--- src/rtl/key_in.sv ---
// key_in: 4x4 keypad row scanner with debounce and single-key decode; define KEY_IN_REPEAT_EN for auto-repeat while held
module key_in #(
  parameter int SCAN_DIV      = 50000,
  parameter int DEB_CYCLES    = 200000,
  parameter int REPEAT_CYCLES = 25000000
) (
  input  logic       CLK,
  input  logic       RESET,
  input  logic [3:0] V,
  output logic [3:0] H,
  output logic       finish,
  output logic [2:0] operator,
  output logic [3:0] key_value,
  output logic       numberflag,
  output logic       opflag
);
  localparam int CW = $clog2((SCAN_DIV > DEB_CYCLES ? SCAN_DIV : DEB_CYCLES) + 1);
  localparam logic [CW-1:0] SCAN_LAST = CW'(SCAN_DIV - 1);
  localparam logic [CW-1:0] DEB_LAST  = CW'(DEB_CYCLES - 1);
  typedef enum logic [1:0] {SCAN, DEBOUNCE, PRESS, HOLD} state_t;
  typedef enum logic [1:0] {K_DIGIT, K_OP, K_FINISH} kind_t;
  state_t state;
  kind_t kind, kind_d;
  logic [1:0] row, col, hit_col;
  logic [3:0] pat, digit_d;
  logic [2:0] op_d;
  logic [CW-1:0] cnt;
  logic col_up, released, drop;
  function automatic logic [3:0] row_drive(input logic [1:0] r);
    return ~(4'b1000 >> r);
  endfunction
  // pick the lowest-index low column and decode the captured row/column into a key
  always_comb begin
    hit_col = !V[3] ? 2'd0 : !V[2] ? 2'd1 : !V[1] ? 2'd2 : 2'd3;
    kind_d  = (col == 2'd3 || (row == 2'd3 && col == 2'd0)) ? K_OP :
              (row == 2'd3 && col == 2'd2) ? K_FINISH : K_DIGIT;
    digit_d = row == 2'd3 ? 4'd0 : {2'b0, row} * 4'd3 + {2'b0, col} + 4'd1;
    op_d    = row == 2'd3 ? (col == 2'd0 ? 3'd4 : 3'd3) : {1'b0, row};
  end
  assign col_up   = V[2'd3 - col];
  assign released = col_up && cnt == DEB_LAST;
`ifdef KEY_IN_REPEAT_EN
  localparam int RW = $clog2(REPEAT_CYCLES + 1);
  localparam logic [RW-1:0] REP_LAST = RW'(REPEAT_CYCLES - 1);
  logic [RW-1:0] rc;
  assign drop = rc == REP_LAST && kind != K_FINISH;
  // hold-time counter driving the periodic one-cycle flag drop
  always_ff @(posedge CLK)
    if (!RESET || state != HOLD) rc <= '0;
    else rc <= rc == REP_LAST ? '0 : rc + 1'b1;
`else
  assign drop = 1'b0;
`endif
  // scan / debounce / press / hold sequencer with registered outputs
  always_ff @(posedge CLK)
    if (!RESET) begin
      state      <= SCAN;
      kind       <= K_DIGIT;
      row        <= 2'd0;
      col        <= 2'd0;
      pat        <= 4'b1111;
      cnt        <= '0;
      H          <= 4'b0111;
      key_value  <= 4'd0;
      operator   <= 3'd0;
      numberflag <= 1'b0;
      opflag     <= 1'b0;
      finish     <= 1'b0;
    end else
      case (state)
        SCAN:
          if (cnt != SCAN_LAST) cnt <= cnt + 1'b1;
          else begin
            cnt <= '0;
            if (V == 4'b1111) begin
              row <= row + 2'd1;
              H   <= row_drive(row + 2'd1);
            end else begin
              pat   <= V;
              col   <= hit_col;
              state <= DEBOUNCE;
            end
          end
        DEBOUNCE: begin
          cnt   <= (V != pat || cnt == DEB_LAST) ? '0 : cnt + 1'b1;
          state <= V != pat ? SCAN : cnt == DEB_LAST ? PRESS : DEBOUNCE;
        end
        PRESS: begin
          kind      <= kind_d;
          key_value <= kind_d == K_DIGIT ? digit_d : key_value;
          operator  <= kind_d == K_OP ? op_d : operator;
          state     <= HOLD;
        end
        default: begin
          cnt        <= (col_up && !released) ? cnt + 1'b1 : '0;
          numberflag <= !released && !drop && kind == K_DIGIT;
          opflag     <= !released && !drop && kind == K_OP;
          finish     <= !released && kind == K_FINISH;
          if (released) begin
            state <= SCAN;
            row   <= row + 2'd1;
            H     <= row_drive(row + 2'd1);
          end
        end
      endcase
endmodule

--- config.mk ---
export PLATFORM = asap7
export DESIGN_NAME = key_in
export DESIGN_NICKNAME = d
export VERILOG_FILES = /design/src/rtl/key_in.sv
export SDC_FILE = /design/constraint.sdc
export NUM_CORES = 1
export LEC_CHECK = 0
export ABC_CLOCK_PERIOD_IN_PS = 290
export BUFFER_PORTS_ARGS = -buffer_cell BUFx2_ASAP7_75t_R
export CAP_MARGIN = 20
export CORE_MARGIN = 1.2
export CORE_UTILIZATION = 45
export CORNER = BC
export DETAILED_ROUTE_END_ITERATION = 8
export PLACE_DENSITY = 0.68
export SLEW_MARGIN = 20
export SYNTH_ARGS = -nofsm -noshare
export SYNTH_HDL_FRONTEND = slang
export SYNTH_SLANG_ARGS = --single-unit
--- constraint.sdc ---
# times in ps, capacitances in fF
create_clock -name CLK -period 290 [get_ports CLK]
set_input_delay 0 -clock CLK [delete_from_list [all_inputs] [get_ports CLK]]
set_output_delay 0 -clock CLK [all_outputs]
set_load 1 [all_outputs]
==> impl_metrics.tcl, run 1 <==
set metrics [dict create \
    grt_max_degree 44 \
    h-tree-depth 2 \
    path_clk_slew_ps 33 \
    io_buffers 19 \
    finClkSkew_ps 5.302 \
    clock_latency_ps 43 \
    via_per_inst 6.515 \
    synth_nets 286 \
    power-per-cell-area_nw_per_um2 10590 \
    required_ps 323 \
    coreArea_sq_um 75.58 \
    hold_ws_ps 3.036 \
    grt_use_total_pct 5.918 \
    rsz0062_at_grt "false" \
    crit_chain "OR4x1 > AO21x1 > OR5x1 > OR3x1 > XOR2x2 > AND3x2" \
    dp_hpwl_um 400.1 \
    tns_ps 0 \
    ys_types 30 \
    crit_slowest_cell "DFFHQNx1" \
    grt_overflow 0 \
    arrival_ps 279 \
    wirelength_m2_um 235 \
    end_kind "flip-flop" \
    numCtsBuffers 5 \
    slowest_delay_ps 53 \
    yosysWarnings 1 \
    syn_area_sq_um 34.88 \
    crit_family "simple AND/OR/NAND/NOR gates" \
    p_leak_uw 0.02518 \
    antenna_cells 0 \
    synth_cells 280 \
    ys_ff_latch 44 \
    worst_pin_slew_ps 128.3 \
    finalCritPeriodShare_pct 84.95 \
    total_power_uw 408.3 \
    hold_path.class "input port to flip-flop" \
    drive_gt1_share_pct 36.63 \
    final_util_pct 51.02 \
    clk_path_buf_depth 2 \
    grt_pass1_wl_um 975 \
    num_rows 32 \
    final-hold-violation-count 0 \
    first_global_vias 2287 \
    pre_cts_ws_ps 44.95 \
    highest_layer "M5" \
    switching_share_pct 22.10 \
    fill_cells 392 \
    p_switching_uw 90.22 \
    start_util_pct 46.14 \
    avgSynthCellArea_sq_um 0.1246 \
    crit_buf_inv 0 \
    setup_viol 0 \
    vdd_drop_max_uv 2662 \
    pwr-share-seq_pct 56.5 \
    postRouteWirelength_um 577 \
    vias 2391 \
    status "completed" \
    wl_per_cell_um 1.572 \
    drtAntennaViolNets 0 \
    boundaryPins 20 \
    drc 0 \
    clock_sinks 44 \
    seq_area_frac_synth_pct 36.79 \
    dieArea_sq_um 125.5 \
    cts_tree "done" \
    startpoint_type "flip-flop" \
    cts_root_buffer "BUFx2" \
    fmax_mhz 4059 \
    syn_to_final_growth_pct 10.58 \
    maxCapViolations 0 \
    wl_m3_um 288 \
    synth_ff_type "DFFHQNx1" \
    intPower_uw 318.0 \
    wl_m4_um 36 \
    pwr-share-clk_pct 38.3 \
    drtPass1Iterations 5 \
    path_max_fanout 7 \
    post_cts_resized 0 \
    relSlewSlack_pct 59.90 \
    synthArstFlopShare_pct 0 \
    dieHeight_um 11.20 \
    combinationalPowerShare_pct 5.2 \
    drt_iter0_drc 78 \
    num-nets-final 308 \
    report.final.slew_viol_count 0 \
    period_minus_slack_ps 246.4 \
    setup_ws_ps 43.64 \
    crit_type "flip-flop to flip-flop" \
    gp_congestion 0.5571 \
    die_x_um 11.20 \
]
per-layer routing:
layer  GRT usage, %  up-vias
M4            1.518       20
M5            2.075        0
M3            12.13       98
M2            12.94     1275
M7                0        -
M1                -      998
M6                0        0
synth_stat cells, types with 6 or more instances:
cell type / count / area share (%)
AND2x2: 10 / 2.5
AND3x1: 7 / 1.8
AND3x2: 11 / 3.2
AND4x1: 12 / 3.5
AO21x1: 15 / 3.8
BUFx2: 13 / 2.7
DFFHQNx1: 44 / 37
INVx1: 37 / 4.6
NAND2x1: 22 / 5.5
NOR2x1: 14 / 3.5
OA211x2: 10 / 3.3
OA21x2: 16 / 4.7
OAI21x1: 6 / 2.0
OR2x2: 6 / 1.5
OR3x1: 9 / 2.3
OR4x1: 11 / 3.2
OR5x1: 6 / 2.0
XOR2x2: 7 / 3.2
power groups by stage:
stage	registers (uW)	clock network, uW	logic [uW]
finish	231	156	21.1
global route	231	165	21.9
CTS	231	158	21.1
detailed placement	240	0	18.4
global placement	240	0	18.4
floorplan	240	0	16.1
path summary, 6_finish.rpt:
path	start	end	slack [ps]	depth (start not counted)
worst min-delay path	RESET	pat[0]	3	2
worst max register to register	cnt[1]	cnt[10]	44	6
worst min register to register	pat[0]	pat[0]	49	2
worst max-delay path	cnt[1]	cnt[10]	44	6
cells in the final DEF (no fill, tap or decap), drive strengths merged:
master,n
DFFHQN,44
OR2,6
AOI211,1
OR4,12
AND4,13
OA31,2
OA211,10
OR3,9
INV,37
AND3,18
AO21,15
OA21,16
NOR2,14
BUF,42
AO32,4
AOI21,1
OR5,6
NAND2,22
OAI21,6
AND2,10
XNOR2,6
AO221,1
XOR2,8
repair_timing:
| item | CTS | global route |
|---|---|---|
| hold buffers | 12 | 0 |
| setup buffers | 0 | 0 |
| endpoints found under the hold margin | 6 | 0 |
area by class of cell:
cell class                      count  area [sq um]  area share [%]
Sequential cell                    44         12.83           33.27
Inverter                           37         1.618           4.197
Clock buffer                        8        0.9477           2.457
Timing Repair Buffer               34         2.522           6.541
Multi-Input combinational cell    180         18.78           48.70
Tap cell                           64         1.866           4.839
state kept, by name (all words and copies together), names as in the netlist, 2 cells and up:
register / count
pat: 4
cnt: 18
operator: 3
H: 4
state: 2
col: 2
kind: 2
key_value: 4
row: 2
through the flow:
| step | instances | cell area [sq um] |
|---|---|---|
| finish | 367 | 38.56 |
| detailed placement | 347 | 36.74 |
| global placement | 347 | 36.74 |
| floorplan | 280 | 34.88 |
| CTS | 367 | 38.56 |
| global route | 367 | 38.56 |
cell families (layout without fill, tap and decap cells):
| family | count (synthesis) | in the layout | share of synthesized area (%) |
|---|---|---|---|
| AOI/OAI and AO/OA | 56 | 56 | 17.64 |
| xor gates and xnor gates | 14 | 14 | 6.522 |
| buffers and inverters | 56 | 79 | 9.365 |
| DFF | 44 | 44 | 36.79 |
| and+or+nand+nor | 110 | 110 | 29.68 |
worst reg2reg max path, stage by stage, from the launching register on:
cell,delay (ps)
DFFHQNx1,53
OR4x1,34
AO21x1,32
OR5x1,48
OR3x1,28
XOR2x2,26
AND3x2,20
No activity file was read; power rests on OpenSTA's default activity.
==> run 2, diff against run 1 <==
--- a/config.mk
+++ b/config.mk
@@ -5,7 +5,7 @@
 export SDC_FILE = /design/constraint.sdc
 export NUM_CORES = 1
 export LEC_CHECK = 0
-export ABC_CLOCK_PERIOD_IN_PS = 290
+export ABC_CLOCK_PERIOD_IN_PS = 230
 export BUFFER_PORTS_ARGS = -buffer_cell BUFx2_ASAP7_75t_R
 export CAP_MARGIN = 20
 export CORE_MARGIN = 1.2
==> constraint.sdc (replaced) <==
# times in ps, capacitances in fF
create_clock -name CLK -period 230 [get_ports CLK]
set_input_delay 0 -clock CLK [delete_from_list [all_inputs] [get_ports CLK]]
set_output_delay 0 -clock CLK [all_outputs]
set_load 1 [all_outputs]
==> run 2 against run 1 <==
  * Die area stayed put
  * Combinational power is 46% higher
  * Non-clock buffer count is 20 higher
  * Final cell count is 5.4% higher
  * Hold slack worse by 0.090 ps
  * Critical endpoint is now cnt[17]
  * Largest power group unchanged
==> impl_metrics.tcl, run 2 (synthesized netlist as in run 1, its figures left out) <==
set metrics [dict create \
    status "completed" \
    final-hold-violation-count 0 \
    path_max_fanout 6 \
    vias 2474 \
    busiest_layer "M2" \
    wirelength_m2_um 246 \
    setup_ws_ps 12.00 \
    drtPass1Iterations 3 \
    report.final.slew_viol_count 0 \
    wl_m4_um 32 \
    vdd_drop_max_uv 2863 \
    rsz0062_at_grt "false" \
    start_util_pct 46.14 \
    grt_use_m3_pct 12.67 \
    io_buffers 19 \
    dp_hpwl_um 442.4 \
    gp_congestion 0.5707 \
    grt_max_degree 32 \
    antenna_cells 0 \
    postRouteWirelength_um 596 \
    startpoint_type "flip-flop" \
    crit_chain "OR4x1 > OR4x1 > OR4x2 > OR4x1 > XNOR2x1 > AND3x2" \
    clk_path_buf_depth 2 \
    wl_m3_um 302 \
    largest-register "cnt" \
    boundaryPins 20 \
    fill_cells 396 \
    worst_pin_slew_ps 68.86 \
    grt_util_m4_pct 1.712 \
    final_common_cell "DFFHQNx1" \
    fmax_mhz 4587 \
    clock_latency_ps 42 \
    hold_path.class "input port to flip-flop" \
    dpl_cell_area_sq_um 38.49 \
    multi_input_area_sq_um 18.78 \
    path_clk_slew_ps 31 \
    cts_setup_buffers 0 \
    maxCapViolations 0 \
    slowest_delay_ps 49 \
    largest_reg_flops 18 \
    use_m2_pct 13.55 \
    numCtsBuffers 5 \
    drtAntennaViolNets 0 \
    crit_type "flip-flop to flip-flop" \
    num-nets-final 328 \
    first_global_vias 2364 \
    drive_gt1_share_pct 40.56 \
    crit_slowest_cell "DFFHQNx1" \
    hold_path_depth 4 \
    via_per_inst 6.393 \
    reg2reg_depth 6 \
    arrival_ps 253 \
    coreArea_sq_um 75.58 \
    finClkSkew_ps 5.124 \
    h-tree-depth 2 \
    p_leak_uw 0.02752 \
    final_cell_mix "44 x DFFHQNx1, 37 x INVx1, 36 x BUFx2, 23 x BUFx3, 22 x NAND2x1" \
    drt_iter0_drc 62 \
    area.sequential_sq_um 12.83 \
    clock_sinks 44 \
    drc 0 \
    num_rows 32 \
    setup_viol 0 \
    cts_tree "done" \
    dieHeight_um 11.20 \
    grt_use_total_pct 6.102 \
    end_kind "flip-flop" \
    required_ps 265 \
    power-per-cell-area_nw_per_um2 11470 \
    die_x_um 11.20 \
    finalCritPeriodShare_pct 94.78 \
    final_area_sq_um 39.95 \
    wl_per_cell_um 1.540 \
    grt_pass1_wl_mm 1.026 \
    pre_cts_ws_ps 9.517 \
    cts_root_buffer "BUFx2" \
    syn_to_final_growth_pct 14.55 \
    dieArea_sq_um 125.5 \
    tns_ps 0 \
    grt_overflow 0 \
    period_minus_slack_ps 218.0 \
    relSlewSlack_pct 78.48 \
    critical_path.most_common_cell "OR4x1" \
]
[run 2: changes by cell type in the layout (fill, tap and decap cells not counted), sizes merged]
cell	delta
BUF	+17
INV	+3
[run 2: worst paths after layout]
| kind | slack (ps) | startpoint | to |
|---|---|---|---|
| hold / removal | 3 | V[2] | col[1] |
| setup / recovery | 12 | cnt[7] | cnt[17] |
| setup reg to reg | 12 | cnt[7] | cnt[17] |
| hold reg to reg | 49 | pat[1] | pat[1] |
[run 2: area by class of cell]
| cell class | instances | share of cell area, % |
|---|---|---|
| flip-flops and latches | 44 | 32.12 |
| multi-input cells | 180 | 47.01 |
| clock inverters | 3 | 0.5474 |
| repair buffers | 54 | 10.69 |
| clock buffers | 5 | 0.9124 |
| inverters | 37 | 4.051 |
| well taps | 64 | 4.672 |
[run 2: critical path, delay by kind of cell, from the launching register on]
family           cells  cell delay, ps
flip-flops           1              49
XOR/XNOR             1              10
AND/OR/NAND/NOR      5             153
[run 2: repair_timing]
action,CTS,global route
gates resized for setup,0,0
hold endpoints to repair,13,1
hold buffers,11,1
endpoints found under the setup margin,0,0
[run 2: stage by stage]
stage | utilization (%) | hold slack, ps | instances | total power, uW
after floorplan | - | 10.96 | 280 | 322.6
after global placement | 50.93 | 23.53 | 367 | 328.0
after detailed placement | 50.93 | 23.14 | 367 | 328.0
after CTS | 52.76 | 0.08018 | 386 | 462.2
after global routing | 52.85 | 1.829 | 387 | 471.4
final | 52.85 | 2.946 | 387 | 458.3
[run 2: per-layer routing]
metal	vias up	part of all wire, %
M1	1038	-
M2	1318	41
M3	100	51
M4	18	5.4
M5	0	2.5
M6	0	0
M7	-	0
[run 2: report_power, final]
group / internal (uW) / leakage [uW] / switching (uW) / total [uW]
clock: 37.3 / 0.000364 / 100 / 138
combinational: 15.9 / 0.0202 / 14.9 / 30.8
sequential: 289 / 0.00696 / 1.17 / 290
